==> src/rtl/tp_mon_pkg.sv <==
// Shared defaults and width helpers for the test-point event monitor.
package tp_mon_pkg;

  localparam int DEF_NCH     = 8;
  localparam int DEF_STRETCH = 16;
  localparam int DEF_CNT_W   = 16;
  localparam int DEF_WIN     = 40000;

  // Bits needed to hold 0..n-1; never narrower than one bit.
  function automatic int idx_width(input int n);
    return (n > 1) ? $clog2(n) : 1;
  endfunction

endpackage

==> src/rtl/tp_mon_chan.sv <==
// One event channel: edge detect, retriggerable stretch, toggle,
// saturating total and per-window counts with a snapshot-on-wrap rate register.
module tp_mon_chan
  import tp_mon_pkg::*;
#(
  parameter int STRETCH = DEF_STRETCH,
  parameter int CNT_W   = DEF_CNT_W
) (
  input  logic             clk,
  input  logic             rst,
  input  logic             evt_in,
  input  logic             clr,
  input  logic             snap,
  output logic             tp_stretch,
  output logic             tp_toggle,
  output logic [CNT_W-1:0] total,
  output logic [CNT_W-1:0] rate
);

  localparam int               SW           = idx_width(STRETCH + 1);
  localparam logic [SW-1:0]    STRETCH_LOAD = SW'(STRETCH);
  localparam logic [CNT_W-1:0] CNT_MAX      = '1;
  localparam logic [CNT_W-1:0] CNT_ONE      = CNT_W'(1);

  logic             evt_q;
  logic             evt_qq;
  logic             rise;
  logic             cnt_evt;
  logic [SW-1:0]    stretch_cnt;
  logic [CNT_W-1:0] win_cnt;

  assign rise = evt_q & ~evt_qq;

  always_ff @(posedge clk or posedge rst) begin
    if (rst) begin
      evt_q   <= 1'b0;
      evt_qq  <= 1'b0;
      cnt_evt <= 1'b0;
    end else begin
      evt_q   <= evt_in;
      evt_qq  <= evt_q;
      cnt_evt <= rise;
    end
  end

  // Reload on every rise so back-to-back events merge into one pulse.
  always_ff @(posedge clk or posedge rst) begin
    if (rst) begin
      stretch_cnt <= '0;
      tp_stretch  <= 1'b0;
    end else begin
      if (rise) begin
        stretch_cnt <= STRETCH_LOAD;
      end else if (stretch_cnt != '0) begin
        stretch_cnt <= stretch_cnt - 1'b1;
      end
      tp_stretch <= (stretch_cnt != '0);
    end
  end

  always_ff @(posedge clk or posedge rst) begin
    if (rst) begin
      tp_toggle <= 1'b0;
    end else begin
      tp_toggle <= tp_toggle ^ cnt_evt;
    end
  end

  // Clear wins over an event counted in the same cycle; a wrap-cycle
  // event opens the new window rather than closing the old one.
  always_ff @(posedge clk or posedge rst) begin
    if (rst) begin
      total   <= '0;
      win_cnt <= '0;
      rate    <= '0;
    end else if (clr) begin
      total   <= '0;
      win_cnt <= '0;
      rate    <= '0;
    end else begin
      if (cnt_evt && (total != CNT_MAX)) begin
        total <= total + 1'b1;
      end
      if (snap) begin
        rate    <= win_cnt;
        win_cnt <= cnt_evt ? CNT_ONE : '0;
      end else if (cnt_evt && (win_cnt != CNT_MAX)) begin
        win_cnt <= win_cnt + 1'b1;
      end
    end
  end

endmodule

==> src/rtl/tp_event_monitor.sv <==
// Test-point event monitor: per-channel debug pulses/toggles plus a shared
// rate window timer, heartbeat and a registered per-channel readout mux.
module tp_event_monitor
  import tp_mon_pkg::*;
#(
  parameter int NCH     = DEF_NCH,
  parameter int STRETCH = DEF_STRETCH,
  parameter int CNT_W   = DEF_CNT_W,
  parameter int WIN     = DEF_WIN
) (
  input  logic                      CLK,
  input  logic                      RST,
  input  logic [NCH-1:0]            EVT_IN,
  input  logic                      CLR,
  input  logic [idx_width(NCH)-1:0] SEL,
  output logic [NCH-1:0]            TP_STRETCH,
  output logic [NCH-1:0]            TP_TOGGLE,
  output logic                      HEARTBEAT,
  output logic [CNT_W-1:0]          RATE,
  output logic                      RATE_VLD,
  output logic [CNT_W-1:0]          EVT_TOTAL
);

  localparam int            TW       = idx_width(WIN);
  localparam logic [TW-1:0] WIN_LAST = TW'(WIN - 1);

  logic [TW-1:0]    win_timer;
  logic             wrap;
  logic             snap;
  logic             sel_ok;
  logic [CNT_W-1:0] total_arr [NCH];
  logic [CNT_W-1:0] rate_arr  [NCH];

  assign wrap   = (win_timer == WIN_LAST);
  assign snap   = wrap & ~CLR;
  assign sel_ok = (int'(SEL) < NCH);

  always_ff @(posedge CLK or posedge RST) begin
    if (RST) begin
      win_timer <= '0;
    end else if (CLR || wrap) begin
      win_timer <= '0;
    end else begin
      win_timer <= win_timer + 1'b1;
    end
  end

  always_ff @(posedge CLK or posedge RST) begin
    if (RST) begin
      RATE_VLD  <= 1'b0;
      HEARTBEAT <= 1'b0;
    end else begin
      RATE_VLD  <= snap;
      HEARTBEAT <= HEARTBEAT ^ snap;
    end
  end

  // Out-of-range selects read as zero when NCH is not a power of two.
  always_ff @(posedge CLK or posedge RST) begin
    if (RST) begin
      RATE      <= '0;
      EVT_TOTAL <= '0;
    end else if (sel_ok) begin
      RATE      <= rate_arr[SEL];
      EVT_TOTAL <= total_arr[SEL];
    end else begin
      RATE      <= '0;
      EVT_TOTAL <= '0;
    end
  end

  genvar gi;
  generate
    for (gi = 0; gi < NCH; gi++) begin : g_chan
      tp_mon_chan #(
        .STRETCH (STRETCH),
        .CNT_W   (CNT_W)
      ) u_chan (
        .clk        (CLK),
        .rst        (RST),
        .evt_in     (EVT_IN[gi]),
        .clr        (CLR),
        .snap       (snap),
        .tp_stretch (TP_STRETCH[gi]),
        .tp_toggle  (TP_TOGGLE[gi]),
        .total      (total_arr[gi]),
        .rate       (rate_arr[gi])
      );
    end
  endgenerate

endmodule

==> config.mk <==
export PLATFORM = ihp-sg13g2
export DESIGN_NAME = tp_event_monitor
export DESIGN_NICKNAME = d
export VERILOG_FILES = /design/src/rtl/tp_mon_pkg.sv /design/src/rtl/tp_mon_chan.sv /design/src/rtl/tp_event_monitor.sv
export SDC_FILE = /design/constraint.sdc
export NUM_CORES = 1
export LEC_CHECK = 0
export BUFFER_PORTS_ARGS = -buffer_cell sg13g2_buf_2
export CORE_MARGIN = 30
export CORE_UTILIZATION = 67
export DETAILED_ROUTE_END_ITERATION = 12
export PLACE_DENSITY = 0.88
export SYNTH_ARGS = -nofsm -noshare
export SYNTH_HDL_FRONTEND = slang
export SYNTH_SLANG_ARGS = --single-unit
==> constraint.sdc <==
create_clock -name CLK -period 28.6 [get_ports CLK]
set_input_delay 5.72 -clock CLK [delete_from_list [all_inputs] [get_ports CLK]]
set_output_delay 5.72 -clock CLK [all_outputs]
set_load 0.1 [all_outputs]
### Yosys cells after proc, flatten, opt, wreduce, memory -nomap -nowiden

Index checks and enable logic that the tools add are counted.

* bits in registers: 514
* input port bits: 14
* output and inout port bits: 50
* word-level logic and storage cells: 285

* bitwise gates (word level): 28
* reductions and logical operators: 50
* equal/unequal tests: 17
* $lt $le $gt $ge: 1
* $add $sub $neg: 25
* multiplexer cells: 87

Operators with widths (count)
* 16-bit 2-to-1 mux: 61
* 16-bit by 1-bit adder with 16-bit output, second input constant: 17
* 16-bit inequality test, second input constant: 16
* 16-bit binary-select mux with 3-bit select: 2
* 5-bit 2-to-1 mux: 16
* 5-bit nonzero test: 8
* 5-bit by 1-bit subtractor with 5-bit output, second input constant: 8
* 2-bit nonzero test: 17
* 3-bit nonzero test: 8
* 16-bit equality test, second input constant: 1
* 1-bit logical AND: 16
* 1-bit bitwise AND: 9
* 1-bit NOT: 9
* 1-bit bitwise XOR: 9
* 1-bit 2-to-1 mux: 8
* 4-bit >= comparator, second input constant: 1
* 3-bit NOT with 4-bit output: 1
* 1-bit logical OR: 1

### Longest topological paths before layout

Gate-level depths: netlist of run 1.

* word-level depth: 5
* mapped depth: 10
* mapped depth without buffers: 5

### Hierarchy

A second synthesis of run 1 with hierarchy kept.

* cells, all modules: 2502
* area, all modules: 46181.9 um2

By module, submodules not included
* tp_mon_chan: area an instance 4960.6 um2, seq. area each 2841.4 um2, times used 8, cells each 283
* tp_event_monitor: area an instance 6497.4 um2, seq. area each 2449.4 um2, times used 1, cells each 238

### Worst setup path before layout of run 1

Ideal clock, no wire load.

* path type: input port to flip-flop
* start point: input port SEL[0]
* end point: register EVT_TOTAL[15]
* path slack: 21.851 ns
* stages on the path: 5
* required time: 28.478 ns
* library setup time: 0.122 ns
* data arrival time: 6.627 ns
* path through: buf_1 > buf_1 > buf_2 > mux4_1 > mux2_1

* longest elaborated chain between the ends: 4

RTL lines
* start, declared: RTL line tp_event_monitor.sv:15 `input logic [idx_width(NCH)-1:0] SEL,`
* 3-bit NOT with 4-bit output (implied by the code): RTL line tp_event_monitor.sv:65 `EVT_TOTAL <= total_arr[SEL];`
* 16-bit binary-select mux with 3-bit select: RTL line tp_event_monitor.sv:65
* 16-bit 2-to-1 mux (implied by the code) (2 in a row): RTL line tp_event_monitor.sv:65
* end signal, assigned: RTL line tp_event_monitor.sv:65
* end, declared: RTL line tp_event_monitor.sv:21 `output logic [CNT_W-1:0] EVT_TOTAL`

No other way between the ends. The select of a mux whose other input is x is not followed.
A chain may end at the register's enable or synchronous reset.

==> metrics.csv, run 1 <==
metric,value,unit
dominant_register_cell_in_the_synthesized_netlist,sg13g2_dfrbpq_1,
synth_area_leaders,"sg13g2_dfrbpq_1 53%, sg13g2_nand2_1 5.3%, sg13g2_a21oi_1 5.2%",
mappedNetlistNets,2756,
failing_checks,fanout limit,
ioPinCount,64,
fmax,131,MHz
n_tap_cell,0,
worst_setup_path_startpoint,RST,
power.net_switching,0.336,mW
post_synth.cell_area_avg,17.5,sq um
h-tree-depth,4,
chipHeight,328,um
floorplan.core_area,70600,sq um
synthesis.area,48000,sq um
r2r_end,g_chan[1].u_chan.rate[2],
hp-class,reg -> reg,
grt_first_pass_wirelength,140,mm
critical_path.max_fanout,8,
detail-route-antenna-nets,0,
critical_path_rt,28.84,ns
finalWorstPathRequiredPeriod,7.63,ns
cts_num_sinks,514,
cell_internal_pwr,1.56,mW
clock_root_buffer,sg13g2_buf_8,
avgViaCountPerCell,7.48,
worst_setup_path_end_kind,asynchronous set/reset pin,
placedInstanceArea,46300,sq um
grt-ovfl-total,0,
synth_largest_area_cell,sg13g2_dfrbpq_1,
track_usage,0.107,
endpoints_failing_hold,0,
synth_seq_area_share,0.525,
yosys_warnings,1,
dieWidth,328,um
netlist_instances,2742,
grt_start_max_net_pins,17,
fin_area,50700,sq um
critPathCapture,HEARTBEAT,
max_slew.worst_pin.slew,0.631,ns
worst_setup_path_start_kind,input port,
pwr-share-seq,0.550,
whs_path_depth,0,
postCtsHoldBufs,0,
final_nets,2703,
maxCapViolCount,0,
clock_power_share,0.381,
antenna_cells,0,
startpoint_of_the_most_critical_register_to_register_path,win_timer[0],
critical-path-slowest-cell,sg13g2_buf_1,
critPathMaxStageDelay,0.24,ns
post_route_cells_drive_above_1_share,0.0684,
post_cts_resize_count,0,
power.ir.vdd_worst,0.00103,V
relSlewSlack,0.748,
numPortBuffers,63,
initial_antenna_violation_count,0,
pwr-share-comb,0.069,
critical-path-top-cell-by-count,sg13g2_buf_1,
drt-pass1-iter-count,6,
detailedRoute.firstIterationViolations,1569,
cts.reportedPaths.clkPinSlew,0.02,ns
wire_length_on_metal3,35.4,mm
arrival,7.87,ns
insertion_delay_to_the_later_sink_of_the_worst_skew_pair,0.43,ns
dr_wl_metal4,6.73,mm
place_congestion,0.493,
synth.distinct_cells,34,
postRouteWirelength,90.1,mm
switching_power_share_of_the_total,0.177,
num_rows,70,
synth_commonest_cells,"514 x sg13g2_dfrbpq_1, 350 x sg13g2_nand2_1, 274 x sg13g2_a21oi_1",
vias,20200,
cts_tree,done,
finalMaxSlewViolations,0,
dp_hpwl,62.4,mm
grt_pass1_vias,19500,
worst_r2r_path_depth,11,
final.period_utilization,0.267,
clock_path_buffers,3,
path_class,in -> async,
totalNegativeSetupSlack,0,ns
synth_largest_type_area_fraction,0.525,
p_leak,1630,nW
r2r_setup_slack,25.87,ns
cts_setup_buffers,0,
cp_cell_sequence,"buf_2, inv_1, buf_1, buf_1, buf_1, buf_1, buf_1, buf_1, buf_1, buf_1, buf_1",
areaGrowthSynthToFinish,5.68,%
outcome,finished with violations,
drc,0,
cts_made_buffers,82,
clock_skew,0.0312,ns
design.die.area,107000,sq um
final_setup_vio_count,0,
synth.most_common_cell,sg13g2_dfrbpq_1,
power.density,37.5,nW/um^2
rsz0062_at_grt,no,
starting_density_of_the_core,0.679,
synth.ff_latch_count,514,
metal2_wl,47.8,mm
number_of_max_fanout_violations_in_the_final_report,1,
avgRoutedWirePerCell,33.3,um
[metrics by stage]
stage | utilization | power [mW] | std cells | setup WS (ns) | hold WS, ns
2_1_floorplan | - | 1.18 | 2742 | 14.04 | 0.191
3_3_place_gp | 0.655 | 1.17 | 2605 | 20.67 | 0.193
3_5_place_dp | 0.655 | 1.18 | 2605 | 20.57 | 0.196
4_1_cts | 0.718 | 1.90 | 2703 | 21.02 | 0.199
5_1_grt | 0.718 | 1.94 | 2703 | 20.89 | 0.198
6_report | 0.718 | 1.90 | 2703 | 20.97 | 0.199
[worst min-delay path by stage]
stage                              endpoint                   start  slack, ns
floorplan           g_chan[0].u_chan.evt_qq  g_chan[0].u_chan.evt_q       0.19
global placement    g_chan[3].u_chan.evt_qq  g_chan[3].u_chan.evt_q       0.19
detailed placement  g_chan[3].u_chan.evt_qq  g_chan[3].u_chan.evt_q       0.20
CTS                 g_chan[4].u_chan.evt_qq  g_chan[4].u_chan.evt_q       0.20
global route        g_chan[4].u_chan.evt_qq  g_chan[4].u_chan.evt_q       0.20
finish              g_chan[4].u_chan.evt_qq  g_chan[4].u_chan.evt_q       0.20
[sequential cells by signal, summed over array words and instances (netlist names), 8 cells and up]
name,cells
g_chan.u_chan.rate,128
g_chan.u_chan.total,128
g_chan.u_chan.win_cnt,128
g_chan.u_chan.stretch_cnt,40
EVT_TOTAL,16
RATE,16
win_timer,16
g_chan.u_chan.cnt_evt,8
g_chan.u_chan.evt_q,8
g_chan.u_chan.evt_qq,8
g_chan.u_chan.tp_stretch,8
g_chan.u_chan.tp_toggle,8
[power by group through the flow]
stage	combinational, mW	sequential (mW)	clock, mW
finish	0.131	1.04	0.724
global route	0.140	1.05	0.750
CTS	0.131	1.04	0.723
detailed placement	0.129	1.05	0
global placement	0.123	1.05	0
floorplan	0.114	1.07	0
[critical path, delay by kind of cell]
kind,cells,cell delay [ns]
buffers and inverters,11,2.13
[placed cells by master, fill, tap and decap left out, drive strengths merged, types with 68 or more instances in the layout]
cell,n
nand4,68
nand2,350
xnor2,71
inv,77
nor3,134
nor2,251
a21oi,274
nand3,83
buf,381
dfrbpq,514
[metal layers]
| metal | up-vias | GRT usage | part of all wire |
|---|---|---|---|
| Metal1 | 9489 | - | - |
| Metal5 | - | 0 | 0.0027 |
| Metal4 | 31 | 0.00674 | 0.075 |
| Metal2 | 9668 | 0.289 | 0.53 |
| Metal3 | 1042 | 0.149 | 0.39 |
[cell type report]
type,count,area [sq um]
clock buffers,98,4420
multi-input cells,1731,18500
repair buffers,283,2170
flip-flops and latches,514,25200
fillers,2683,19900
inverters,77,419
[cells by family (layout without fill, tap and decap cells)]
group                     Yosys count  in the layout  share of synthesized area
xor gates and xnor gates          124            124                     0.0375
buffers and inverters             497            458                     0.0894
and+or+nand+nor                  1154           1154                      0.213
DFF                               514            514                      0.525
AOI/OAI and AO/OA                 342            342                     0.0658
muxes                             111            111                     0.0686
Power figures use the tool's default switching activity.
==> run 2, diff against run 1 <==
- CORE_UTILIZATION: 67 -> 56
- PLACE_DENSITY: 0.88 -> 0.79
- clock period: 28.6 -> 6.5 ns (I/O delays scaled with it)
==> run 2 against run 1 <==
- the run still ends with fanout limit unresolved
- core utilization is 12 points lower
- combinational power grew to 4.2 times the previous value
- global-route usage is 2.0 points lower
- via count is 5.8% lower
- final cell count is 0.15% lower
- largest cell class unchanged
- largest power group unchanged
- worst setup slack worse by 17 ns
- count of clock-buffer cells in the layout stayed put
- critical path type is now in -> reg
- power grew to 4.4 times the previous value
- design area hardly changed
- wire length is 6.3% lower
- die area is 16% higher
- clock skew is 0.023 ns lower
==> metrics.csv, run 2 (same netlist as run 1, synthesis figures left out) <==
metric,value,unit,change
outcome,finished with violations,,
failing_checks,fanout limit,,
pwr-share-seq,0.551,,about the same
power.net_switching,1.44,mW,+330%
fraction_of_the_core_area_covered_by_cells_at_the_end_of_the_flow,0.596,,-0.122
fin_area,50700,sq um,about the same
chipHeight,353,um,+7.7%
startpoint_of_the_most_critical_register_to_register_path,win_timer[0],,
mostFrequentLayoutCells,"514 x sg13g2_dfrbpq_1, 350 x sg13g2_nand2_1, 274 x sg13g2_a21oi_1, 248 x sg13g2_nor2_1, 215 x sg13g2_buf_1",,
areaGrowthSynthToFinish,5.67,%,about the same
final_setup_vio_count,0,,unchanged
power.ir.vdd_worst,0.00224,V,+120%
fmax,332,MHz,
max_slew.worst_pin.slew,0.563,ns,-0.0681 ns
dp.cells,2601,,-0.15%
detail-route-antenna-nets,0,,unchanged
layout.cells.most_common,sg13g2_dfrbpq_1,,
post_cts_resize_count,0,,unchanged
antenna_cells,0,,unchanged
finalMaxSlewViolations,0,,unchanged
final_nets,2699,,-0.15%
number_of_max_fanout_violations_in_the_final_report,1,,unchanged
grt-ovfl-total,0,,unchanged
fin_cells,2699,,-0.15%
grt_first_pass_wirelength,132,mm,-6.1%
initial_antenna_violation_count,0,,unchanged
rsz0062_at_grt,no,,
clock_skew,0.00771,ns,-0.0235 ns
grt_pass1_vias,18900,,-2.9%
endpoints_failing_hold,0,,unchanged
starting_density_of_the_core,0.564,,-0.115
track_usage,0.0874,,-0.0200
cts_num_sinks,514,,unchanged
relSlewSlack,0.776,,+0.0272
totalNegativeSetupSlack,0,ns,unchanged
worst_setup_path_startpoint,SEL[0],,
final.period_utilization,0.464,,
design.die.area,124000,sq um,+16%
r2r_end,g_chan[0].u_chan.win_cnt[6],,
detailedRoute.firstIterationViolations,1373,,-12%
grt_start_max_net_pins,17,,unchanged
ioPinCount,64,,unchanged
setup_slack,3.48,ns,-17.49 ns
insertion_delay_to_the_later_sink_of_the_worst_skew_pair,0.32,ns,-0.11 ns
vias,19100,,-5.8%
clock_power_share,0.382,,about the same
postRouteWirelength,84.4,mm,-6.3%
arrival,3.22,ns,-4.65 ns
power.density,164,nW/um^2,+340%
critPathCapture,EVT_TOTAL[15],,
clock_path_buffers,3,,unchanged
critical_path.max_fanout,8,,unchanged
numPortBuffers,63,,unchanged
cts_tree,done,,
post_route_cells_drive_above_1_share,0.0693,,+0.000842
place_congestion,0.528,,+7.1%
dp_hpwl,62.3,mm,-0.18%
placedInstanceArea,46200,sq um,about the same
critical_path_rt,6.71,ns,-22.13 ns
cell_internal_pwr,6.88,mW,+340%
h-tree-depth,4,,unchanged
cts_made_buffers,82,,unchanged
cts.reportedPaths.clkPinSlew,0.03,ns,about the same
hp-class,reg -> reg,,
num_rows,77,,+10%
cts_setup_buffers,0,,unchanged
p_leak,2500,nW,+53%
dieWidth,353,um,+7.7%
n_tap_cell,0,,unchanged
floorplan.core_area,85100,sq um,+20%
drt-pass1-iter-count,5,,-1
detailedPlace.worstSlack,3.16,ns,-17.41 ns
worst_r2r_path_depth,11,,unchanged
finalWorstPathRequiredPeriod,3.02,ns,
drc,0,,unchanged
clock_root_buffer,sg13g2_buf_16,,
worst_setup_path_end_kind,register,,
avgRoutedWirePerCell,31.3,um,-6.2%
pwr-share-comb,0.067,,-0.002
switching_power_share_of_the_total,0.173,,-0.00429
r2r_setup_slack,3.91,ns,-21.96 ns
top_regs,"g_chan.u_chan.rate (128), g_chan.u_chan.total (128), g_chan.u_chan.win_cnt (128)",,
worst_setup_path_start_kind,input port,,
maxCapViolCount,0,,unchanged
avgViaCountPerCell,7.06,,-5.6%
path_class,in -> reg,,
postCtsHoldBufs,0,,unchanged
## run 2: critical path: stages
cell and delay [ns]:
sg13g2_buf_2 0.14, sg13g2_buf_1 0.28, sg13g2_buf_1 0.29, sg13g2_buf_1 0.26
sg13g2_buf_1 0.25, sg13g2_buf_1 0.28, sg13g2_mux4_1 0.30, sg13g2_mux2_1 0.12
## run 2: worst min path at each step
stage / end / start / depth (start not counted)
after detailed placement: g_chan[3].u_chan.evt_qq / g_chan[3].u_chan.evt_q / 0
after global placement: g_chan[3].u_chan.evt_qq / g_chan[3].u_chan.evt_q / 0
after floorplan: g_chan[0].u_chan.evt_qq / g_chan[0].u_chan.evt_q / 0
final: g_chan[1].u_chan.evt_qq / g_chan[1].u_chan.evt_q / 0
after CTS: g_chan[1].u_chan.evt_qq / g_chan[1].u_chan.evt_q / 0
after global routing: g_chan[1].u_chan.evt_qq / g_chan[1].u_chan.evt_q / 0
## run 2: power groups by stage
stage	logic, mW	registers [mW]	clock network (mW)
detailed placement	0.559	4.62	0
floorplan	0.500	4.64	0
CTS	0.562	4.59	3.18
global placement	0.541	4.61	0
finish	0.556	4.59	3.18
global route	0.601	4.60	3.30
## run 2: through the flow
stage                     hold slack, ns  power (mW)
final                              0.198        8.32
after global routing               0.206        8.50
after CTS                          0.201        8.33
after detailed placement           0.194        5.18
after global placement             0.192        5.15
after floorplan                    0.191        5.14
## run 2: layout make-up
| type | count | area (sq um) |
|---|---|---|
| Sequential cell | 514 | 25200 |
| Inverter | 77 | 421 |
| Fill cell | 4019 | 34400 |
| Timing Repair Buffer | 279 | 2140 |
| Multi-Input combinational cell | 1731 | 18500 |
| Clock buffer | 98 | 4450 |
## run 2: per-layer routing
| metal | vias up | routed length (um) | track usage |
|---|---|---|---|
| Metal5 | - | 33 | 0 |
| Metal4 | 6 | 3740 | 0.00264 |
| Metal3 | 572 | 36700 | 0.133 |
| Metal2 | 9016 | 44000 | 0.223 |
| Metal1 | 9470 | - | - |
